The PDK used here is ASAP7 with modified .lib files: the timing, capacitance and power values were changed, while the .lef, .gds and wire RC files are unchanged. All results below are for the modified .lib, and differ from what the original PDK gives.

## config.mk

```make
export PLATFORM = asap7
export DESIGN_NAME = keypad_scanner_fsm
export DESIGN_NICKNAME = d
export VERILOG_FILES = /design/src/rtl/keypad_scanner_fsm.sv
export SDC_FILE = /design/constraint.sdc
export NUM_CORES = 1
export LEC_CHECK = 0
export BUFFER_PORTS_ARGS = -buffer_cell BUFx3_ASAP7_75t_R
export CORE_MARGIN = 2
export CORE_UTILIZATION = 50
export CORNER = TC
export DETAILED_ROUTE_END_ITERATION = 8
export GPL_TIMING_DRIVEN = 0
export HOLD_SLACK_MARGIN = 8.0
export PLACE_DENSITY = 0.69
export SYNTH_ARGS = -nofsm -noshare
export SYNTH_HDL_FRONTEND = slang
export SYNTH_SLANG_ARGS = --single-unit
export TC_NLDM_LIB_FILES = /design/modified/asap7sc7p5t_AO_RVT_TT_nldm_211120.lib /design/modified/asap7sc7p5t_INVBUF_RVT_TT_nldm_220122.lib /design/modified/asap7sc7p5t_OA_RVT_TT_nldm_211120.lib /design/modified/asap7sc7p5t_SIMPLE_RVT_TT_nldm_211120.lib /design/modified/asap7sc7p5t_SEQ_RVT_TT_nldm_220123.lib
```

## constraint.sdc

```tcl
# times in ps, capacitances in fF
create_clock -name clk -period 1711 [get_ports clk]
set_input_delay 85.55 -clock clk [delete_from_list [all_inputs] [get_ports clk]]
set_output_delay 85.55 -clock clk [all_outputs]
set_load 3 [all_outputs]
```

## src/rtl/keypad_scanner_fsm.sv

```systemverilog
// Matrix keypad scanner: one-hot row drive, per-scan debounce, chord rejection, binary key events.
// Latency: key_valid one clk after the scan end that completes DEBOUNCE_SCANS matching scans.
// Backpressure: none; key_valid / multi_key / key_repeat are one-cycle pulses the consumer must take.
//
// Ports:
//   clk        system clock (row timing uses an internal clock-enable divider, no derived clocks)
//   rst        asynchronous active-low reset
//   COLUMNAS   raw column sense lines, active-high when a key in the driven row is pressed
//   FILAS      one-hot active-high row drive
//   key_code   code of the last accepted key, row*COLS + col (held after release)
//   key_valid  one-cycle pulse when a new key is accepted
//   key_held   high while the accepted key remains pressed (including release debounce)
//   multi_key  one-cycle pulse when a scan shows a chord while no key is held
//   key_repeat one-cycle auto-repeat pulse; only built when KEYPAD_REPEAT_EN is defined, else 0
//
// Optional feature macro: KEYPAD_REPEAT_EN (adds REPEAT_DELAY / REPEAT_RATE, both in scans).
module keypad_scanner_fsm #(
   parameter int ROWS           = 4,
   parameter int COLS           = 4,
   parameter int SCAN_DIV       = 50000,
   parameter int DEBOUNCE_SCANS = 8,
`ifdef KEYPAD_REPEAT_EN
   parameter int REPEAT_DELAY   = 50,
   parameter int REPEAT_RATE    = 10,
`endif
   localparam int KW            = $clog2(ROWS*COLS)
) (
   input  logic            clk,
   input  logic            rst,
   input  logic [COLS-1:0] COLUMNAS,
   output logic [ROWS-1:0] FILAS,
   output logic [KW-1:0]   key_code,
   output logic            key_valid,
   output logic            key_held,
   output logic            multi_key,
   output logic            key_repeat
);

   localparam int         NK  = ROWS * COLS;
   localparam int         DW  = (SCAN_DIV > 1) ? $clog2(SCAN_DIV) : 1;
   localparam int         RW  = $clog2(ROWS);
   localparam logic [7:0] DEB = 8'(DEBOUNCE_SCANS);

   typedef enum logic [1:0] {S_IDLE, S_DEBOUNCE, S_PRESSED, S_RELEASE} state_t;

   logic [COLS-1:0] col_s1, col_s2;
   logic [DW-1:0]   div_cnt;
   logic [RW-1:0]   row_idx;
   logic [NK-1:0]   acc, scan_bits;
   logic            row_tick, scan_end;
   logic [7:0]      n_set;
   logic [KW-1:0]   hit_code;
   logic            is_single, is_multi, cand_seen;

   state_t          state, state_nxt;
   logic [KW-1:0]   cand, cand_nxt, key_code_nxt;
   logic [7:0]      dcnt, dcnt_nxt, rcnt, rcnt_nxt;
   logic            key_valid_nxt, key_held_nxt, multi_key_nxt;

   // ---------------------------------------------------------------- row scan
   assign row_tick = (div_cnt == DW'(SCAN_DIV - 1));
   assign scan_end = row_tick && (row_idx == RW'(ROWS - 1));

   always_ff @(posedge clk or negedge rst) begin
      if (!rst) begin
         col_s1  <= '0;
         col_s2  <= '0;
         div_cnt <= '0;
         row_idx <= '0;
         FILAS   <= ROWS'(1);
         acc     <= '0;
      end else begin
         col_s1 <= COLUMNAS;
         col_s2 <= col_s1;
         if (row_tick) begin
            div_cnt <= '0;
            // The last row's bits are folded in combinationally at scan end,
            // so the accumulator can start clean for the next scan.
            acc     <= scan_end ? '0 : scan_bits;
            if (row_idx == RW'(ROWS - 1))
               row_idx <= '0;
            else
               row_idx <= row_idx + RW'(1);
            FILAS   <= {FILAS[ROWS-2:0], FILAS[ROWS-1]};
         end else begin
            div_cnt <= div_cnt + DW'(1);
         end
      end
   end

   // Accumulated scan including the row being captured this cycle.
   always_comb begin
      scan_bits = acc;
      for (int r = 0; r < ROWS; r++) begin
         if (row_idx == RW'(r))
            scan_bits[r*COLS +: COLS] = acc[r*COLS +: COLS] | col_s2;
      end
   end

   // Popcount plus index of a set bit; the index is only meaningful when exactly one is set.
   always_comb begin
      n_set    = '0;
      hit_code = '0;
      for (int k = 0; k < NK; k++) begin
         if (scan_bits[k]) begin
            n_set    = n_set + 8'd1;
            hit_code = KW'(k);
         end
      end
   end

   assign is_single = (n_set == 8'd1);
   assign is_multi  = (n_set >  8'd1);
   assign cand_seen = scan_bits[cand];

   // ---------------------------------------------------------------- key FSM
   always_ff @(posedge clk or negedge rst) begin
      if (!rst) begin
         state     <= S_IDLE;
         cand      <= '0;
         dcnt      <= '0;
         rcnt      <= '0;
         key_code  <= '0;
         key_valid <= 1'b0;
         key_held  <= 1'b0;
         multi_key <= 1'b0;
      end else begin
         state     <= state_nxt;
         cand      <= cand_nxt;
         dcnt      <= dcnt_nxt;
         rcnt      <= rcnt_nxt;
         key_code  <= key_code_nxt;
         key_valid <= key_valid_nxt;
         key_held  <= key_held_nxt;
         multi_key <= multi_key_nxt;
      end
   end

   always_comb begin
      state_nxt     = state;
      cand_nxt      = cand;
      dcnt_nxt      = dcnt;
      rcnt_nxt      = rcnt;
      key_code_nxt  = key_code;
      key_held_nxt  = key_held;
      key_valid_nxt = 1'b0;
      multi_key_nxt = 1'b0;
      if (scan_end) begin
         unique case (state)
            S_IDLE: begin
               if (is_single) begin
                  cand_nxt = hit_code;
                  dcnt_nxt = 8'd1;
                  if (DEB == 8'd1) begin
                     state_nxt     = S_PRESSED;
                     key_code_nxt  = hit_code;
                     key_valid_nxt = 1'b1;
                     key_held_nxt  = 1'b1;
                     rcnt_nxt      = '0;
                  end else begin
                     state_nxt = S_DEBOUNCE;
                  end
               end else if (is_multi) begin
                  multi_key_nxt = 1'b1;
               end
            end
            S_DEBOUNCE: begin
               if (is_single) begin
                  if (hit_code == cand) begin
                     if (dcnt + 8'd1 >= DEB) begin
                        state_nxt     = S_PRESSED;
                        key_code_nxt  = cand;
                        key_valid_nxt = 1'b1;
                        key_held_nxt  = 1'b1;
                        rcnt_nxt      = '0;
                     end else begin
                        dcnt_nxt = dcnt + 8'd1;
                     end
                  end else begin
                     cand_nxt = hit_code;
                     dcnt_nxt = 8'd1;
                  end
               end else if (is_multi) begin
                  state_nxt     = S_IDLE;
                  multi_key_nxt = 1'b1;
               end else begin
                  state_nxt = S_IDLE;
               end
            end
            S_PRESSED: begin
               // Only the accepted key matters here; a scan without it counts as a release scan.
               if (cand_seen) begin
                  rcnt_nxt = '0;
               end else if (DEB == 8'd1) begin
                  state_nxt    = S_IDLE;
                  key_held_nxt = 1'b0;
                  rcnt_nxt     = '0;
               end else begin
                  state_nxt = S_RELEASE;
                  rcnt_nxt  = 8'd1;
               end
            end
            S_RELEASE: begin
               if (cand_seen) begin
                  // Bounce on release: resume without a new event.
                  state_nxt = S_PRESSED;
                  rcnt_nxt  = '0;
               end else if (rcnt + 8'd1 >= DEB) begin
                  state_nxt    = S_IDLE;
                  key_held_nxt = 1'b0;
                  rcnt_nxt     = '0;
               end else begin
                  rcnt_nxt = rcnt + 8'd1;
               end
            end
            default: state_nxt = S_IDLE;
         endcase
      end
   end

   // ---------------------------------------------------------------- auto-repeat
`ifdef KEYPAD_REPEAT_EN
   logic [15:0] rep_cnt, rep_cnt_nxt, rep_tgt;
   logic        rep_phase, rep_phase_nxt, key_repeat_nxt, stay_pressed;

   // Counts only scans that keep the FSM in PRESSED; any other scan end restarts the delay.
   assign stay_pressed = (state == S_PRESSED) && cand_seen;
   assign rep_tgt      = rep_phase ? 16'(REPEAT_RATE) : 16'(REPEAT_DELAY);

   always_comb begin
      rep_cnt_nxt    = rep_cnt;
      rep_phase_nxt  = rep_phase;
      key_repeat_nxt = 1'b0;
      if (scan_end) begin
         if (stay_pressed) begin
            if (rep_cnt + 16'd1 == rep_tgt) begin
               key_repeat_nxt = 1'b1;
               rep_cnt_nxt    = '0;
               rep_phase_nxt  = 1'b1;
            end else begin
               rep_cnt_nxt = rep_cnt + 16'd1;
            end
         end else begin
            rep_cnt_nxt   = '0;
            rep_phase_nxt = 1'b0;
         end
      end
   end

   always_ff @(posedge clk or negedge rst) begin
      if (!rst) begin
         rep_cnt    <= '0;
         rep_phase  <= 1'b0;
         key_repeat <= 1'b0;
      end else begin
         rep_cnt    <= rep_cnt_nxt;
         rep_phase  <= rep_phase_nxt;
         key_repeat <= key_repeat_nxt;
      end
   end
`else
   assign key_repeat = 1'b0;
`endif

endmodule

```

## asap7_excerpts/config.mk

```make
# Excerpt of asap7/config.mk
# The design's config.mk overrides what is set with ?=.
export DONT_USE_CELLS          = *x1p*_ASAP7* *xp*_ASAP7*
export DONT_USE_CELLS          += SDF* ICG*
export PLACE_DENSITY ?= 0.60
export MIN_ROUTING_LAYER       ?= M2
export MIN_CLK_ROUTING_LAYER   ?= M4
export MAX_ROUTING_LAYER       ?= M7
```

## asap7_excerpts/tech.lef

```lef
# Excerpt of asap7/lef/asap7_tech_1x_201209.lef
LAYER M2
  TYPE ROUTING ;
  DIRECTION HORIZONTAL ;
  WIDTH 0.018 ;
  PITCH 0.045 0.036 ;
END M2
LAYER M3
  TYPE ROUTING ;
  DIRECTION VERTICAL ;
  PITCH 0.036 ;
  WIDTH 0.018 ;
END M3
LAYER M4
  TYPE ROUTING ;
  DIRECTION HORIZONTAL ;
  PITCH 0.048 ;
  WIDTH 0.024 ;
END M4
LAYER M5
  TYPE ROUTING ;
  DIRECTION VERTICAL ;
  PITCH 0.048 ;
  WIDTH 0.024 ;
END M5
LAYER M6
  TYPE ROUTING ;
  DIRECTION HORIZONTAL ;
  PITCH 0.064 ;
  WIDTH 0.032 ;
END M6
LAYER M7
  TYPE ROUTING ;
  DIRECTION VERTICAL ;
  PITCH 0.064 ;
  WIDTH 0.032 ;
  TYPE ROUTING ;
  DIRECTION VERTICAL ;
END M7
# Excerpt of asap7/lef/asap7sc7p5t_28_R_1x_220121a.lef
SITE asap7sc7p5t
  CLASS CORE ;
  SIZE 0.054 BY 0.270 ;
END asap7sc7p5t
```

## asap7_excerpts/setRC.tcl

```tcl
# Excerpt of asap7/setRC.tcl
# Resistance in kohm and capacitance in fF, per um of wire. Final timing uses extracted values instead.
set_layer_rc -layer M2 -resistance 4.62311E-02 -capacitance 1.84542E-01
set_layer_rc -layer M3 -resistance 3.63251E-02 -capacitance 1.53955E-01
set_layer_rc -layer M4 -resistance 2.03083E-02 -capacitance 1.89434E-01
set_layer_rc -layer M5 -resistance 1.93005E-02 -capacitance 1.71593E-01
set_layer_rc -layer M6 -resistance 1.18619E-02 -capacitance 1.76146E-01
set_layer_rc -layer M7 -resistance 1.25311E-02 -capacitance 1.47030E-01
set_wire_rc -signal -resistance 3.23151E-02 -capacitance 1.73323E-01
set_wire_rc -clock -resistance 5.13971E-02 -capacitance 1.44549E-01
```

## asap7_excerpts/modified/cells.lib

```liberty
/* Modified .lib (not the original ASAP7 values) */
/* Excerpt of the modified library that the flow read. Cells: for some kinds of gate, the type with
   the most instances after synthesis of the first run. It also covers part of the worst setup path
   after layout of the first run. Delay tables are given for some arcs of that path, cut to the rows
   and columns near its slews and loads. Of an arc's conditions, only those that set its delay on
   the path are kept. The other tables are samples, cut to their first index points. All files have
   the units and conditions of the first. Other cells, attributes and tables are omitted. */
/* /design/modified/asap7sc7p5t_AO_RVT_TT_nldm_211120.lib (modified) */
library (asap7sc7p5t_AO_RVT_TT_nldm_211120) {
  delay_model : table_lookup;
  capacitive_load_unit (1,ff);
  leakage_power_unit : "1pW";
  time_unit : "1ps";
  voltage_unit : "1V";
  nom_voltage : 0.7;
  lu_table_template (delay_template_7x7_x1) {
    variable_1 : input_net_transition;
    variable_2 : total_output_net_capacitance;
  }
  cell (AO21x1_ASAP7_75t_R) {
    area : 0.08748;
    leakage_power () {
      value : 98.2797;
    }
    pin (Y) {
      direction : output;
      function : "(A1 * A2) + (B)";
      timing () {
        related_pin : "A1";
        timing_sense : positive_unate;
        timing_type : combinational;
        cell_rise (delay_template_7x7_x1) {
          index_1 ("5, 10, 20");
          index_2 ("0.72, 1.44, 2.88");
          values ( \
            "12.7897, 15.2999, 19.8614", \
            "13.6395, 16.1486, 20.7058", \
            "15.2005, 17.7123, 22.2788" \
          );
        }
      }
    }
    pin (A1) {
      direction : input;
      capacitance : 0.505983;
    }
    pin (A2) {
      direction : input;
      capacitance : 0.518718;
    }
    pin (B) {
      direction : input;
      capacitance : 0.519371;
    }
  }
}
/* /design/modified/asap7sc7p5t_INVBUF_RVT_TT_nldm_220122.lib (modified) */
library (asap7sc7p5t_INVBUF_RVT_TT_nldm_211120) {
  lu_table_template (delay_template_7x7_x1) {
    variable_1 : input_net_transition;
    variable_2 : total_output_net_capacitance;
  }
  cell (BUFx2_ASAP7_75t_R) {
    area : 0.0729;
    leakage_power () {
      value : 151.433;
    }
    pin (Y) {
      direction : output;
      function : "A";
      timing () {
        related_pin : "A";
        timing_sense : positive_unate;
        timing_type : combinational;
        cell_rise (delay_template_7x7_x1) {
          index_1 ("5, 10");
          index_2 ("1.44, 2.88, 5.76");
          values ( \
            "17.1391, 20.4947, 26.5415", \
            "18.9382, 22.2233, 28.3809" \
          );
        }
      }
    }
    pin (A) {
      direction : input;
      capacitance : 0.486194;
    }
  }
  cell (INVx1_ASAP7_75t_R) {
    area : 0.04374;
    leakage_power () {
      value : 34.788;
    }
    pin (Y) {
      direction : output;
      function : "!A";
      timing () {
        related_pin : "A";
        timing_sense : negative_unate;
        timing_type : combinational;
        cell_fall (delay_template_7x7_x1) {
          index_1 ("20, 40, 80");
          index_2 ("1.44, 2.88");
          values ( \
            "15.3804, 21.162", \
            "20.496, 28.2707", \
            "27.2756, 38.1761" \
          );
        }
      }
    }
    pin (A) {
      direction : input;
      capacitance : 0.737714;
    }
  }
}
/* /design/modified/asap7sc7p5t_OA_RVT_TT_nldm_211120.lib (modified) */
library (asap7sc7p5t_OA_RVT_TT_nldm_211120) {
  lu_table_template (delay_template_7x7_x1) {
    variable_1 : input_net_transition;
    variable_2 : total_output_net_capacitance;
  }
  power_lut_template (power_template_7x7_x1) {
    variable_1 : input_transition_time;
    variable_2 : total_output_net_capacitance;
  }
  cell (OA21x2_ASAP7_75t_R) {
    area : 0.10206;
    leakage_power () {
      value : 112.028;
    }
    pin (Y) {
      direction : output;
      function : "(A1 * B) + (A2 * B)";
      internal_power () {
        related_pin : "B";
        when : "(!A1 * A2)";
        rise_power (power_template_7x7_x1) {
          index_1 ("5, 10, 20");
          index_2 ("1.44, 2.88");
          values ( \
            "0.192228, 0.201517", \
            "0.18813, 0.197139", \
            "0.183499, 0.187669" \
          );
        }
      }
    }
    pin (A1) {
      direction : input;
      capacitance : 0.460388;
    }
    pin (A2) {
      direction : input;
      capacitance : 0.48546;
    }
    pin (B) {
      direction : input;
      capacitance : 0.475303;
    }
  }
  cell (OA31x2_ASAP7_75t_R) {
    area : 0.2187;
    pin (Y) {
      direction : output;
      function : "(A1 * B1) + (A2 * B1) + (A3 * B1)";
      timing () {
        related_pin : "B1";
        timing_sense : positive_unate;
        timing_type : combinational;
        when : "(A1 * !A2 * !A3)";
        cell_rise (delay_template_7x7_x1) {
          index_1 ("5, 10, 20");
          index_2 ("1.44, 2.88, 5.76, 11.52");
          values ( \
            "19.0503, 21.7733, 26.3762, 34.6134", \
            "19.9039, 22.6372, 27.2368, 35.4659", \
            "21.5144, 24.2491, 28.8421, 37.0751" \
          );
        }
      }
    }
    pin (A1) {
      direction : input;
      capacitance : 0.731857;
    }
    pin (A2) {
      direction : input;
      capacitance : 0.735643;
    }
    pin (A3) {
      direction : input;
      capacitance : 0.882821;
    }
    pin (B1) {
      direction : input;
      capacitance : 0.416494;
    }
  }
}
/* /design/modified/asap7sc7p5t_SIMPLE_RVT_TT_nldm_211120.lib (modified) */
library (asap7sc7p5t_SIMPLE_RVT_TT_nldm_211120) {
  lu_table_template (delay_template_7x7_x1) {
    variable_1 : input_net_transition;
    variable_2 : total_output_net_capacitance;
  }
  power_lut_template (power_template_7x7_x1) {
    variable_1 : input_transition_time;
    variable_2 : total_output_net_capacitance;
  }
  cell (AND2x2_ASAP7_75t_R) {
    area : 0.08748;
    leakage_power () {
      value : 103.352;
    }
    pin (Y) {
      direction : output;
      function : "(A * B)";
      timing () {
        related_pin : "A";
        timing_sense : positive_unate;
        timing_type : combinational;
        cell_rise (delay_template_7x7_x1) {
          index_1 ("5, 10, 20");
          index_2 ("1.44, 2.88");
          values ( \
            "21.3875, 25.3314", \
            "22.7207, 26.6527", \
            "25.2616, 29.1868" \
          );
        }
      }
      internal_power () {
        related_pin : "B";
        rise_power (power_template_7x7_x1) {
          index_1 ("5, 10, 20");
          index_2 ("1.44, 2.88");
          values ( \
            "0.178599, 0.186684", \
            "0.175149, 0.183146", \
            "0.168935, 0.173576" \
          );
        }
      }
    }
    pin (A) {
      direction : input;
      capacitance : 0.599324;
    }
    pin (B) {
      direction : input;
      capacitance : 0.652639;
    }
  }
  cell (FAx1_ASAP7_75t_R) {
    area : 0.20412;
    leakage_power () {
      value : 171.873;
    }
    pin (CON) {
      direction : output;
      function : "(!A * !B) + (!A * !CI) + (!B * !CI)";
    }
    pin (SN) {
      direction : output;
      function : "(A * B * !CI) + (A * !B * CI) + (!A * B * CI) + (!A * !B * !CI)";
      timing () {
        related_pin : "CI";
        timing_sense : positive_unate;
        timing_type : combinational;
        when : "(!A * B)";
        cell_fall (delay_template_7x7_x1) {
          index_1 ("10, 20, 40, 80, 160, 320");
          index_2 ("1.44, 2.88, 5.76");
          values ( \
            "46.6361, 71.1031, 119.643", \
            "49.2281, 74.0242, 122.436", \
            "54.8601, 79.6246, 127.874", \
            "65.2788, 91.0908, 139.265", \
            "81.1174, 110.903, 163.064", \
            "102.597, 138.931, 200.888" \
          );
        }
      }
      timing () {
        related_pin : "CI";
        timing_sense : non_unate;
        timing_type : combinational;
        cell_fall (delay_template_7x7_x1) {
          index_1 ("20, 40, 80, 160, 320");
          index_2 ("0.72, 1.44, 2.88, 5.76, 11.52");
          values ( \
            "36.8273, 49.2281, 74.0242, 122.436, 219.211", \
            "42.5744, 54.8601, 79.6246, 127.874, 224.512", \
            "51.458, 65.2788, 91.0908, 139.265, 235.993", \
            "64.3234, 81.1174, 110.903, 163.064, 259.647", \
            "81.5609, 102.597, 138.931, 200.888, 306.711" \
          );
        }
      }
    }
    pin (A) {
      direction : input;
      capacitance : 1.97312;
    }
    pin (B) {
      direction : input;
      capacitance : 2.15645;
    }
    pin (CI) {
      direction : input;
      capacitance : 1.61402;
    }
  }
  cell (NAND2x1_ASAP7_75t_R) {
    area : 0.08748;
    leakage_power () {
      value : 65.6896;
    }
    pin (Y) {
      direction : output;
      function : "(!A) + (!B)";
      timing () {
        related_pin : "A";
        timing_sense : negative_unate;
        timing_type : combinational;
        cell_rise (delay_template_7x7_x1) {
          index_1 ("40, 80, 160");
          index_2 ("0.72, 1.44");
          values ( \
            "18.985, 22.5351", \
            "25.9802, 31.0143", \
            "35.9855, 42.856" \
          );
        }
      }
    }
    pin (A) {
      direction : input;
      capacitance : 0.792146;
    }
    pin (B) {
      direction : input;
      capacitance : 0.792265;
    }
  }
  cell (NOR2x1_ASAP7_75t_R) {
    area : 0.08748;
    leakage_power () {
      value : 86.9866;
    }
    pin (Y) {
      direction : output;
      function : "(!A * !B)";
      timing () {
        related_pin : "A";
        timing_sense : negative_unate;
        timing_type : combinational;
        cell_rise (delay_template_7x7_x1) {
          index_1 ("5, 10, 20");
          index_2 ("0.72, 1.44, 2.88");
          values ( \
            "7.97669, 10.388, 15.1384", \
            "9.26898, 11.6994, 16.4744", \
            "11.3208, 14.0251, 18.8258" \
          );
        }
      }
    }
    pin (A) {
      direction : input;
      capacitance : 1.12152;
    }
    pin (B) {
      direction : input;
      capacitance : 1.13924;
    }
  }
  cell (OR3x1_ASAP7_75t_R) {
    area : 0.08748;
    leakage_power () {
      value : 54.3326;
    }
    pin (Y) {
      direction : output;
      function : "(A) + (B) + (C)";
      timing () {
        related_pin : "A";
        timing_sense : positive_unate;
        timing_type : combinational;
        cell_rise (delay_template_7x7_x1) {
          index_1 ("5, 10");
          index_2 ("0.72, 1.44, 2.88");
          values ( \
            "9.44634, 11.6191, 15.7483", \
            "10.6361, 12.8048, 16.9405" \
          );
        }
      }
    }
    pin (A) {
      direction : input;
      capacitance : 0.514613;
    }
    pin (B) {
      direction : input;
      capacitance : 0.481164;
    }
    pin (C) {
      direction : input;
      capacitance : 0.481413;
    }
  }
  cell (TIEHIx1_ASAP7_75t_R) {
    area : 0.04374;
    leakage_power () {
      value : 0.613783;
    }
    pin (H) {
      direction : output;
      function : "1";
    }
  }
  cell (XNOR2x2_ASAP7_75t_R) {
    area : 0.16038;
    leakage_power () {
      value : 130.095;
    }
    pin (Y) {
      direction : output;
      function : "(A * B) + (!A * !B)";
      timing () {
        related_pin : "A";
        timing_sense : negative_unate;
        timing_type : combinational;
        when : "!B";
        cell_fall (delay_template_7x7_x1) {
          index_1 ("10, 20");
          index_2 ("1.44, 2.88");
          values ( \
            "38.6221, 42.5799", \
            "42.0077, 45.9488" \
          );
        }
      }
    }
    pin (A) {
      direction : input;
      capacitance : 0.87539;
    }
    pin (B) {
      direction : input;
      capacitance : 0.846313;
    }
  }
}
/* /design/modified/asap7sc7p5t_SEQ_RVT_TT_nldm_220123.lib (modified) */
library (asap7sc7p5t_SEQ_RVT_TT_nldm_220123) {
  lu_table_template (delay_template_7x7) {
    variable_1 : input_net_transition;
    variable_2 : total_output_net_capacitance;
  }
  power_lut_template (passive_power_template_7x1) {
    variable_1 : input_transition_time;
  }
  cell (DFFASRHQNx1_ASAP7_75t_R) {
    area : 0.37908;
    leakage_power () {
      value : 173.133;
    }
    pin (QN) {
      direction : output;
      function : "IQN";
      timing () {
        related_pin : "CLK";
        timing_sense : non_unate;
        timing_type : rising_edge;
        cell_fall (delay_template_7x7) {
          index_1 ("10, 20, 40, 80");
          index_2 ("2.88, 5.76");
          values ( \
            "57.2247, 68.3708", \
            "60.0141, 71.1623", \
            "64.7183, 75.8698", \
            "71.5416, 82.6961" \
          );
        }
      }
    }
    pin (CLK) {
      direction : input;
      capacitance : 0.546221;
      internal_power () {
        when : "(!D * !RESETN * !SETN * !QN)";
        rise_power (passive_power_template_7x1) {
          index_1 ("5, 10, 20");
          values ( \
            "0.283035, 0.279954, 0.274782" \
          );
        }
      }
    }
    pin (D) {
      direction : input;
      capacitance : 0.662781;
    }
    pin (RESETN) {
      direction : input;
      capacitance : 0.872952;
    }
    pin (SETN) {
      direction : input;
      capacitance : 1.27375;
    }
    ff (IQN,IQNN) {
      clear : "!SETN";
      clocked_on : "CLK";
      next_state : "!D";
      preset : "!RESETN";
    }
  }
}
```

# results with the modified .lib
The excerpt's cells in the synthesized netlist of the first run
Instances and area: DFFASRHQNx1 (number 70, area of all instances 26.536 um^2); INVx1 (number 52, area of all instances 2.274 um^2); AND2x2 (number 33, area of all instances 2.887 um^2); OA21x2 (number 31, area of all instances 3.164 um^2); NAND2x1 (number 31, area of all instances 2.712 um^2); OR3x1 (number 26, area of all instances 2.274 um^2); NOR2x1 (number 22, area of all instances 1.925 um^2); BUFx2 (number 21, area of all instances 1.531 um^2); AO21x1 (number 18, area of all instances 1.575 um^2); XNOR2x2 (number 12, area of all instances 1.925 um^2); OA31x2 (number 8, area of all instances 1.750 um^2); FAx1 (number 7, area of all instances 1.429 um^2); TIEHIx1 (number 1, area of all instances 0.044 um^2); other types (32) (number 127, area of all instances 16.330 um^2); total (number 459, area of all instances 66.354 um^2).

Cell delays on the worst setup path of the routed design of the first run
Loads are pin plus wire capacitance. Wire resistance can move a delay away from a plain table lookup.

Path kind: register -> register. Launch clock arrival: 62.3 ps.

Arc by arc: DFFASRHQNx1 (arc CLK to QN, edge in and out rise to fall, input wire delay 0.0 ps, input transition 22.7 ps, output load 5.68 fF, arc delay 71.2 ps); NAND2x2 (arc B to Y, edge in and out fall to rise, input wire delay 0.6 ps, input transition 47.8 ps, output load 4.66 fF, arc delay 25.7 ps); OA21x2 (arc A2 to Y, edge in and out rise to rise, input wire delay 0.7 ps, input transition 30.6 ps, output load 3.56 fF, arc delay 22.4 ps); XNOR2x2 (arc A to Y, edge in and out rise to fall, input wire delay 0.2 ps, input transition 14.9 ps, output load 0.79 fF, arc delay 38.5 ps); XNOR2x2 (arc B to Y, edge in and out fall to fall, input wire delay 0.1 ps, input transition 10.5 ps, output load 1.65 fF, arc delay 30.5 ps); FAx1 (arc CI to CON, edge in and out fall to rise, input wire delay 0.1 ps, input transition 13.8 ps, output load 2.20 fF, arc delay 29.8 ps); FAx1 (arc CON to SN, edge in and out rise to fall, input wire delay 0.0 ps, input transition 51.5 ps, output load 0.91 fF, arc delay 19.1 ps); INVx1 (arc A to Y, edge in and out fall to rise, input wire delay 0.1 ps, input transition 28.7 ps, output load 2.79 fF, arc delay 27.3 ps); FAx1 (arc CI to SN, edge in and out rise to fall, input wire delay 0.2 ps, input transition 35.6 ps, output load 3.48 fF, arc delay 87.6 ps); FAx1 (arc CI to SN, edge in and out fall to fall, input wire delay 0.4 ps, input transition 94.2 ps, output load 2.50 fF, arc delay 86.8 ps); FAx1 (arc CI to CON, edge in and out fall to rise, input wire delay 0.4 ps, input transition 71.9 ps, output load 2.38 fF, arc delay 47.7 ps); FAx1 (arc CON to SN, edge in and out rise to fall, input wire delay 0.0 ps, input transition 63.3 ps, output load 0.77 fF, arc delay 19.7 ps); INVx1 (arc A to Y, edge in and out fall to rise, input wire delay 0.1 ps, input transition 34.8 ps, output load 2.33 fF, arc delay 27.2 ps); FAx1 (arc CI to CON, edge in and out rise to fall, input wire delay 0.1 ps, input transition 33.3 ps, output load 2.57 fF, arc delay 30.6 ps); FAx1 (arc CON to SN, edge in and out fall to rise, input wire delay 0.0 ps, input transition 42.0 ps, output load 0.82 fF, arc delay 20.6 ps); INVx1 (arc A to Y, edge in and out rise to fall, input wire delay 0.1 ps, input transition 35.3 ps, output load 1.70 fF, arc delay 20.5 ps); FAx1 (arc CI to SN, edge in and out fall to fall, input wire delay 0.2 ps, input transition 23.2 ps, output load 1.71 fF, arc delay 54.6 ps); NAND2x1 (arc A to Y, edge in and out fall to rise, input wire delay 0.1 ps, input transition 49.5 ps, output load 0.69 fF, arc delay 20.5 ps); AND2x2 (arc A to Y, edge in and out rise to rise, input wire delay 0.1 ps, input transition 19.9 ps, output load 0.47 fF, arc delay 22.6 ps); OA31x2 (arc B1 to Y, edge in and out rise to rise, input wire delay 0.0 ps, input transition 8.7 ps, output load 4.14 fF, arc delay 24.1 ps); AND4x2 (arc D to Y, edge in and out rise to rise, input wire delay 0.8 ps, input transition 17.9 ps, output load 6.81 fF, arc delay 57.4 ps); AND3x1 (arc C to Y, edge in and out rise to rise, input wire delay 0.3 ps, input transition 45.3 ps, output load 2.86 fF, arc delay 43.2 ps); OA21x2 (arc A2 to Y, edge in and out rise to rise, input wire delay 0.6 ps, input transition 34.7 ps, output load 0.80 fF, arc delay 18.6 ps).

Arrival: 913.3 ps. Required time: 1759.7 ps. Slack: 846.3 ps.

# results with the modified .lib
==> results of run 1 <==
how the worst max path moves through the flow:
stage	endpoint	slack [ps]	depth (start not counted)
after detailed placement	key_code[2]	847	19
after floorplan	key_code[0]	914	19
after global routing	key_code[0]	808	19
after global placement	key_code[1]	858	19
after CTS	key_code[0]	841	19
final	key_code[0]	846	19
layout make-up:
type | count | share of cell area (%)
buffer | 28 | 3.12
clock buffer | 12 | 2.11
clock inverter | 1 | 0.0776
inverter | 53 | 3.10
multi-input combinational | 306 | 46.6
sequential | 70 | 35.3
tap | 84 | 3.26
tie | 71 | 4.13
timing repair buffer | 17 | 2.29
layer usage:
metal	up-vias	GRT usage, %	wire length (um)
M3	142	12.6	608
M7	-	0	0
M1	1648	-	-
M2	2466	13.3	454
M6	0	0	0
M4	19	1.49	68
M5	0	1.66	19
flip-flops by register name (all words and copies together), names as in the netlist:
register and count:
key_code 4, key_valid 1, div_cnt 16, col_s1 4, dcnt 8, state 2, rcnt 3, acc 16
col_s2 4, multi_key 1, row_idx 2, cand 4, FILAS 4, key_held 1
worst reg2reg max path, stage by stage, from the launching register on:
cell and delay, ps:
DFFASRHQNx1 71, NAND2x2 26, OA21x2 23, XNOR2x2 39, XNOR2x2 31, FAx1 49
INVx1 27, FAx1 88, FAx1 87, FAx1 68, INVx1 27, FAx1 51
INVx1 21, FAx1 55, NAND2x1 21, AND2x2 23, OA31x2 24, AND4x2 58
AND3x1 44, OA21x2 19
per-stage QoR:
stage          hold WS (ps)  setup slack [ps]  instances  utilization (%)
2_1_floorplan          41.9               914        528                -
3_3_place_gp           42.1               858        628             56.4
3_5_place_dp           42.5               847        628             56.4
4_1_cts                20.7               841        641             57.7
5_1_grt                17.8               808        642             57.9
6_report               22.9               846        642             57.9
cell families after synthesis:
logic type | count (synthesis) | synth area share (%)
compound gates | 111 | 21.6
xor+xnor | 22 | 5.36
fa+ha+maj | 11 | 2.94
buf+inv | 81 | 7.05
flops | 70 | 40.0
other cells | 2 | 0.132
simple gates | 162 | 23.0
power by group:
group / internal, W / total (W) / leakage [nW] / switching [W]
sequential: 0.0000299 / 0.0000300 / 6.20 / 0.000000113
combinational: 0.00000502 / 0.0000114 / 37.9 / 0.00000634
clock: 0.0000311 / 0.0000486 / 2.36 / 0.0000176
placed cells by master (no fill, tap or decap), drive strengths merged:
master,Yosys,layout
AO211,2,2
MAJ,4,4
AOI221,2,2
OAI22,8,8
NAND3,2,2
DFFASRHQN,70,70
OR2,12,12
AOI22,1,1
OR4,8,8
XNOR2,13,13
NOR3,2,2
OA21,31,31
TIELO,1,1
AND3,13,13
AO21,18,18
AND4,5,5
OAI21,13,13
TIEHI,1,70
AO31,7,7
BUF,28,57
OR3,26,26
FA,7,7
XOR2,9,9
INV,53,54
AO33,1,1
AND5,2,2
OA31,8,8
AO32,2,2
OR5,4,4
OA211,9,9
NOR2,22,22
AND2,34,34
AOI21,9,9
NAND2,32,32
==> metrics.md, run 1 <==
| Metric | Value |
|---|---|
| DR WL/cell | between 1.5 and 2 um |
| LEAKAGE | between 40 and 50 nW |
| WHS Path Cells | 1 |
| Crit share post-route | around half |
| Max Root-Sink Buffers | 2 |
| Synth warn | 1 |
| Flop-to-flop setup slack | 846 ps |
| Worst-path fanout max | 8 |
| Syn Area/Cell | ~0.14 um2 |
| GPL Wtd Cong | roughly 0.57 |
| Total grt overflow | 0 |
| Vias per cell | 6.66 |
| Total power per unit cell area | approximately 1200 nW/um2 |
| Clock Pin Slew Worst Setup and Hold Paths | 23 ps |
| R2R cell count | 19 |
| Post-CTS Hold Fix Bufs | 0 |
| Initial DRC Count | around 120 |
| Clock Skew | around 4.3 ps |
| Register Area | roughly 27 um2 |
| Post-synth top area share | between 30% and 40% |
| Peak Freq | 1.16 GHz |
| Total global-route track usage | roughly 6.0% |
| Endpoints failing setup | 0 |
| Die Span Y | ~16 um |
| Clk root buf | BUFx4 |
| Vias in the first global route | about 4000 |
| # nets final | 569 |
| Post-CTS Setup Inserts | 0 |
| Post-Route WL | 1150 um |
| Hold Path Origin | COLUMNAS[0] |
| Critical path arrival | about 910 ps |
| Antenna viol nets, final | 0 |
| Clock sinks | 70 |
| Tmin final | just under 900 ps |
| Largest net degree at the start of global routing | around 70 |
| Asr flop ratio synth | between 90% and 100% |
| VDD IR max | 0.637 mV |
| Fillers | slightly below 700 |
| Slowest cell on the critical path | FAx1 |
| # IOs | 18 |
| RSZ-0062 raised after global routing | no |
| Post-Synthesis Cells | 459 |
| Crit-path cells | NAND2x2 -> OA21x2 -> XNOR2x2 -> XNOR2x2 -> FAx1 -> INVx1 -> FAx1 -> FAx1 -> FAx1 -> INVx1 -> FAx1 -> INVx1 -> FAx1 -> NAND2x1 -> AND2x2 -> OA31x2 -> AND4x2 -> AND3x1 -> OA21x2 |
| Max H-tree Level | 3 |
| DIE AREA | around 240 um2 |
| CTS tree | done |
| Worst Setup SP | row_idx[1] |
| Synthesized area | ~66 um2 |
| Reg2reg start | row_idx[1] |
| Die W | 15.5 um |
| Fin. Hold Viols | 0 |
| Yosys top cell by area | DFFASRHQNx1 |
| Clock network latency to the later pin of the worst-skew pair | 64 ps |
| CTS buffer count | 9 |
| Worst Hold End | col_s1[0] |
| CP bufs+invs | 3 |
| Design Power | around 0.000090 W |
| Detailed placement HPWL | 875 um |
| ANT cells | 0 |
| Post-synthesis sequential area ratio | about two fifths |
| MaxCap Viol Count | 0 |
| Dpl cell area | ~73 um2 |
| Core Region | ~130 um2 |
| Crit-path leading delay family | adder cells |
| Area contributors post-synth | DFFASRHQNx1 (40%), OA21x2 (4.8%), AND2x2 (4.4%), NAND2x1 (4.1%), INVx1 (3.4%) |
| Area growth syn-to-layout | 13.3% |
| Post_cts resized | 0 |
| Most common cell in the netlist | DFFASRHQNx1 |
| Post-detailed-route DRC marker count | 0 |
| PortBufs | 16 |
| Area taken by multi-input logic gates | around 35 um2 |
| Critical R2R Capture | key_code[0] |
| CP Class | reg -> reg |
| Hold Crit Class | in -> reg |
| Initial DRT Pass Iterations | 2 |
| Share of cells above drive strength 1 | about a third |
| FF+latch count, synth | 70 |
| Ys flop type | DFFASRHQNx1 |
| Final Cell Area | ~75 um2 |
| Max-slew violations | 0 |
| FP Rows | 42 |
| Worst relative slew slack | around 60% |
| Worst Tran Pin Value | about 130 ps |
| Most used cell, CP | FAx1 |
| First-pass GRT wire length | roughly 1900 um |
| Number of distinct library cells after synthesis | 45 |
| Initial Util | 51.1% |
| TNS Setup | 0 ps |
| Max incr delay on CP | 88 ps |
| Post-synth top cells | DFFASRHQNx1 (70), INVx1 (52), AND2x2 (33) |
| Critical path required time | roughly 1800 ps |
| DR vias | 4275 |
| CP startpoint kind | flip-flop |
| Status | complete, no violations |
| Worst setup EP type | flip-flop |
Note: power is estimated with default switching activity, not from simulation.
==> inputs of run 2 (changes only) <==
Settings changed: ABC_AREA set to 1.
Clock period 1711 ps to 894 ps, I/O delays scaled along.
# results with the modified .lib
==> run 2 against run 1 <==
Global-route usage increased by 0.13 points. Clock-buffer cell count decreased by 2. Design area increased by 6.3%. Final cell count increased by 14%. Synthesized cell count increased by 15%. Largest cell class unchanged.
==> metrics.md, run 2 <==
| Metric | Value |
|---|---|
| Status | complete, no violations |
| M4 wire len | between 70 and 80 um |
| Clock sinks | 70 |
| M2 Routed Length | between 400 and 500 um |
| CP Class | reg -> reg |
| Final core occ | 58.5% |
| Initial DRT Pass Iterations | 3 |
| Critical path required time | 944 ps |
| Initial DRC Count | 112 |
| Syn Area/Cell | 0.133 um2 |
| # IOs | 18 |
| Total power per unit cell area | between 2000 and 2500 nW/um2 |
| Hold Crit Class | in -> reg |
| Total global-route track usage | under 10% |
| Ys flop type | DFFASRHQNx1 |
| # nets final | 653 |
| Synthesized area | approximately 70 um2 |
| CTS tree | done |
| Worst setup EP type | flip-flop |
| Clk root buf | BUFx4 |
| Most used cell, CP | FAx1 |
| PortBufs | 16 |
| M3 wire length | about 630 um |
| CTS buffer count | 9 |
| Max incr delay on CP | just over 60 ps |
| Post-synth top area share | 37.9% |
| Peak Freq | approximately 1.2 GHz |
| Clock Skew | between 4 and 5 ps |
| Post-Route WL | approximately 1200 um |
| Post-synth top cells | INVx1 (93), DFFASRHQNx1 (70), OAI21x1 (63) |
| Crit path depth | 24 |
| Clock network latency to the later pin of the worst-skew pair | 66 ps |
| Crit share post-route | 94.2% |
| Area contributors post-synth | DFFASRHQNx1 (38%), OAI21x1 (10%), AOI21x1 (6.2%), INVx1 (5.8%), NOR2x1 (5.1%) |
| Synth warn | 1 |
| Antenna viol nets, final | 0 |
| Core Region | 137 um2 |
| Max Root-Sink Buffers | 2 |
| Most frequent cells in the layout | INVx1 (93), DFFASRHQNx1 (70), TIEHIx1 (70) |
| Die Span Y | approximately 16 um |
| Asr flop ratio synth | 100% |
| Area growth syn-to-layout | 14.1% |
| Max-slew violations | 0 |
| Vias in the first global route | roughly 4400 |
| Critical R2R Capture | cand[0] |
| Endpoints failing setup | 0 |
| FP Rows | 43 |
| Fillers | between 700 and 800 |
| Commonest non-fill, non-tap cell in the layout | INVx1 |
| DIE AREA | around 250 um2 |
| Critical path arrival | approximately 890 ps |
| ANT cells | 0 |
| VDD IR max | ~1.1 mV |
| DR vias | between 4000 and 5000 |
| Initial Util | between 50% and 60% |
| Number of distinct library cells after synthesis | 39 |
| Die W | 15.8 um |
| Max H-tree Level | 3 |
| Post-detailed-route DRC marker count | 0 |
| RSZ-0062 raised after global routing | no |
| Detailed placement HPWL | around 950 um |
| Fin. Hold Viols | 0 |
| Share of cells above drive strength 1 | about a quarter |
| Worst relative slew slack | 15.8% |
| Crit-path leading delay family | adder cells |
| R2R cell count | 24 |
| Worst Setup SP | row_idx[0] |
| Crit-path cells | NAND2x1 -> OAI21x1 -> XOR2x2 -> XOR2x2 -> FAx1 -> INVx1 -> FAx1 -> BUFx3 -> FAx1 -> BUFx3 -> FAx1 -> INVx1 -> FAx1 -> INVx1 -> FAx1 -> NAND2x1 -> AND2x2 -> NAND2x1 -> AOI21x1 -> NAND3x2 -> NOR2x1 -> BUFx6f -> NAND2x2 -> OAI21x1 |
| Yosys top cell by area | DFFASRHQNx1 |
| MaxCap Viol Count | 0 |
| Largest regs | acc (16), div_cnt (16), dcnt (8) |
| Clock Pin Slew Worst Setup and Hold Paths | approximately 26 ps |
| GPL Wtd Cong | 0.553 |
| Most common cell in the netlist | INVx1 |
| Final Cell Area | approximately 80 um2 |
| Vias per cell | 6.31 |
| Flop-to-flop setup slack | approximately 52 ps |
| Tmin final | 842 ps |
| DR WL/cell | 1.65 um |
| Largest net degree at the start of global routing | 71 |
| Worst-path fanout max | 10 |
| FF+latch count, synth | 70 |
| Worst Tran Pin Value | between 200 and 300 ps |
| Worst Hold Margin | around 13 ps |
| Reg2reg start | row_idx[0] |
| Critical Path End | cand[0] |
| First-pass GRT wire length | just over 2000 um |
| CP bufs+invs | 6 |
| LEAKAGE | between 50 and 60 nW |
| CP startpoint kind | flip-flop |
| Post-Synthesis Cells | 527 |
| Dpl cell area | roughly 77 um2 |
| Total grt overflow | 0 |
| Post-synthesis sequential area ratio | between 30 and 40% |
| TNS Setup | 0 ps |
| Slowest cell on the critical path | FAx1 |
-- run 2: cell count changes in the layout (fill, tap and decap cells not counted), moves of 17 or more --
cell and delta:
AND2x2 -25, AOI21x1 +28, INVx1 +41, NOR2x1 +19, OA21x2 -17, OAI21x1 +50
-- run 2: worst register-to-register path, stage delays in order, from the launching register on --
cell         delay [ps]
DFFASRHQNx1          58
NAND2x1              28
OAI21x1              24
XOR2x2               39
XOR2x2               38
FAx1                 57
INVx1                29
FAx1                 61
BUFx3                26
FAx1                 57
BUFx3                26
FAx1                 57
INVx1                26
FAx1                 52
INVx1                23
FAx1                 61
NAND2x1              22
AND2x2               27
NAND2x1              10
AOI21x1              16
NAND3x2              19
NOR2x1               20
BUFx6f               26
NAND2x2              15
OAI21x1              11
-- run 2: power breakdown --
part	leakage (nW)	internal (W)	switching, W
sequential	6.20	0.0000570	0.000000519
combinational	42.5	0.0000101	0.0000148
clock	1.87	0.0000417	0.0000421
-- run 2: cells by family after synthesis --
logic type / share of synthesized area, %
AO/OA/AOI/OAI: 24.8
XOR/XNOR: 3.21
adder cells (fa/ha/maj): 2.41
buffers and inverters: 10.6
flip-flops: 37.9
other: 0.125
AND/OR/NAND/NOR: 21.0
-- run 2: repair_timing --
action	in CTS	in global routing
hold buffers	8	3
pin swaps	1	3
gates cloned	0	0
gates resized for setup	0	0
endpoints found under the hold margin	4	3
endpoints found under the setup margin	13	13
setup buffers	2	4
-- run 2: through the flow --
stage	worst slack [ps]	std cells	power, W
2_1_floorplan	59.6	596	0.0000768
3_3_place_gp	-8.60	698	0.0000809
3_5_place_dp	-15.1	698	0.0000811
4_1_cts	28.9	724	0.000166
5_1_grt	9.58	731	0.000172
6_report	52.1	731	0.000166
-- run 2: metal layers --
| layer | vias to the layer above | share of wire [%] | GRT usage, % |
|---|---|---|---|
| M7 | - | 0 | 0 |
| M6 | 0 | 0 | 0 |
| M5 | 0 | 1.7 | 1.75 |
| M4 | 18 | 6.3 | 1.62 |
| M3 | 147 | 52 | 12.9 |
| M2 | 2625 | 40 | 13.4 |
| M1 | 1825 | - | - |
-- run 2: layout make-up --
type | count | area, um2 | area share, %
sequential | 70 | 26.5 | 33.2
inverter | 102 | 4.64 | 5.80
buffer | 30 | 2.77 | 3.47
clock inverter | 6 | 0.554 | 0.693
multi-input combinational | 323 | 36.0 | 45.1
tap | 86 | 2.51 | 3.14
clock buffer | 10 | 1.06 | 1.33
tie | 71 | 3.11 | 3.89
timing repair buffer | 33 | 2.73 | 3.41
-- run 2: worst min-delay path by stage --
stage,from,to,slack (ps),depth (start not counted)
after floorplan,rst,FILAS[0],23,0
after global placement,col_s1[1],col_s2[1],42,1
after detailed placement,col_s1[0],col_s2[0],43,1
after CTS,COLUMNAS[1],col_s1[1],10,3
after global routing,COLUMNAS[3],col_s1[3],9,3
final,COLUMNAS[3],col_s1[3],13,3
==> inputs of run 3 (changes only) <==
Clock period 894 ps to 980 ps, I/O delays scaled along.
# results with the modified .lib
==> run 3 against run 2 <==
Critical path depth down 2. First-iteration DRC count decreased by 11%. Worst hold slack better by 2.6 ps. Maximum frequency fell by 7.8%. Largest power group unchanged. Highest routed layer unchanged. Die area did not move.
==> metrics.md, run 3 (synthesis results as in run 2) <==
| Metric | Value |
|---|---|
| Vias per cell | 6.35 |
| Design Power | approximately 0.00015 W |
| Worst-path fanout max | 10 |
| Clock Pin Slew Worst Setup and Hold Paths | ~28 ps |
| Total power per unit cell area | ~1900 nW/um2 |
| # IOs | 18 |
| Antenna viol nets, final | 0 |
| Worst setup EP type | flip-flop |
| Endpoints failing setup | 0 |
| FP Rows | 43 |
| DR WL/cell | approximately 1.7 um |
| Initial DRC Count | 100 |
| Total grt overflow | 0 |
| PortBufs | 16 |
| M2 Routed Length | 477 um |
| Max Root-Sink Buffers | 2 |
| Fillers | roughly 760 |
| RSZ-0062 raised after global routing | no |
| Final core occ | between 50% and 60% |
| Dpl cell area | ~77 um2 |
| Tmin final | 913 ps |
| ANT cells | 0 |
| Initial Util | between 50% and 60% |
| Post-detailed-route DRC marker count | 0 |
| Worst relative slew slack | around a fifth |
| Post_cts resized | 0 |
| LEAKAGE | between 40 and 50 nW |
| Die W | 15.8 um |
| Crit share post-route | between 90 and 100% |
| MaxCap Viol Count | 0 |
| Worst Tran Pin Value | 259 ps |
| Fin. Hold Viols | 0 |
| CTS tree | done |
| M4 wire len | between 70 and 80 um |
| Worst Setup Slack, final | between 60 and 70 ps |
| Hold Crit Class | in -> reg |
| First-pass GRT wire length | 2010 um |
| CTS buffer count | 9 |
| Peak Freq | about 1.1 GHz |
| # nets final | approximately 640 |
| Clock network latency to the later pin of the worst-skew pair | 66 ps |
| CP startpoint kind | flip-flop |
| Commonest non-fill, non-tap cell in the layout | INVx1 |
| DP Worst Slack | 70.9 ps |
| Final Cell Area | 79.2 um2 |
| TNS Setup | 0 ps |
| Die Span Y | 15.8 um |
| WHS Path Cells | 3 |
| Critical path required time | between 1000 and 1500 ps |
| Clock sinks | 70 |
| Clock Skew | ~4.5 ps |
| Detailed placement HPWL | around 950 um |
| Initial DRT Pass Iterations | 3 |
| Max-slew violations | 0 |
| Most frequent cells in the layout | INVx1 (93), DFFASRHQNx1 (70), TIEHIx1 (70) |
| GPL Wtd Cong | roughly 0.55 |
| CP Class | reg -> reg |
| Clk root buf | BUFx4 |
| Critical path arrival | between 900 and 1000 ps |
| Area growth syn-to-layout | 13.0% |
| Total global-route track usage | ~6% |
| Status | complete, no violations |
| VDD IR max | 0.962 mV |
| Vias in the first global route | between 4000 and 5000 |
| Share of cells above drive strength 1 | 24.1% |
| Core Region | between 100 and 150 um2 |
| DIE AREA | ~250 um2 |
| M3 wire length | roughly 630 um |
| Largest regs | acc (16), div_cnt (16), dcnt (8) |
| R2R cell count | 22 |
| Max H-tree Level | 3 |
| Largest net degree at the start of global routing | 71 |
| DR vias | approximately 4600 |
| Post-Route WL | 1200 um |
-- run 3: cell types whose count changed in the layout (fill, tap and decap cells not counted) --
cell and change:
BUFx2 -3, BUFx3 -6
-- run 3: area by class of cell --
class | count | area, um2 | share of cell area, %
repair buffers | 24 | 1.98 | 2.50
clock buffers | 10 | 1.06 | 1.34
plain buffers | 30 | 2.77 | 3.50
clock inverters | 6 | 0.554 | 0.700
multi-input cells | 323 | 36.0 | 45.5
well taps | 86 | 2.51 | 3.17
flip-flops and latches | 70 | 26.5 | 33.5
tie cells | 71 | 3.11 | 3.92
inverters | 102 | 4.64 | 5.86
-- run 3: per-stage QoR --
stage | instances | hold WS [ps]
2_1_floorplan | 596 | 26.9
3_3_place_gp | 698 | 42.1
3_5_place_dp | 698 | 43.0
4_1_cts | 722 | 14.1
5_1_grt | 722 | 11.9
6_report | 722 | 15.5
-- run 3: where the power goes --
part | leakage, nW | switching, W | total, W | internal (W)
sequential | 6.20 | 0.000000475 | 0.0000525 | 0.0000520
clock | 1.87 | 0.0000384 | 0.0000764 | 0.0000380
combinational | 41.3 | 0.0000131 | 0.0000205 | 0.00000735
-- run 3: metal layers --
layer / GRT usage, % / up-vias / share of wire (%)
M1: - / 1807 / -
M2: 13.4 / 2601 / 40
M3: 12.8 / 164 / 52
M4: 1.62 / 16 / 6.5
M5: 1.75 / 0 / 1.7
M6: 0 / 0 / 0
M7: 0 / - / 0
-- run 3: critical path, cell delays in order, from the launching register on --
cell and delay, ps:
DFFASRHQNx1 71, NAND2x1 34, OAI21x1 23, XOR2x2 43, XOR2x2 31, FAx1 62
INVx1 29, FAx1 97, FAx1 99, FAx1 76, INVx1 30, FAx1 52
INVx1 21, FAx1 60, NAND2x1 22, AND2x2 27, NAND2x1 10, AOI21x1 16
NAND3x2 19, NOR2x1 18, BUFx6f 26, NAND2x2 14, OAI21x1 11
-- run 3: timing repair --
action / in CTS / in global routing
hold buffers: 8 / 0
setup buffers: 0 / 0
endpoints found under the setup margin: 0 / 0
hold endpoints to repair: 4 / 0
-- run 3: path summary, 6_finish.rpt --
kind	startpoint	end	slack [ps]
max	row_idx[0]	cand[0]	67
min	COLUMNAS[1]	col_s1[1]	16
max reg2reg	row_idx[0]	cand[0]	67
min reg2reg	col_s1[2]	col_s2[2]	40
max in group asynchronous	rst	FILAS[0]	844
min in group asynchronous	rst	rcnt[0]	26
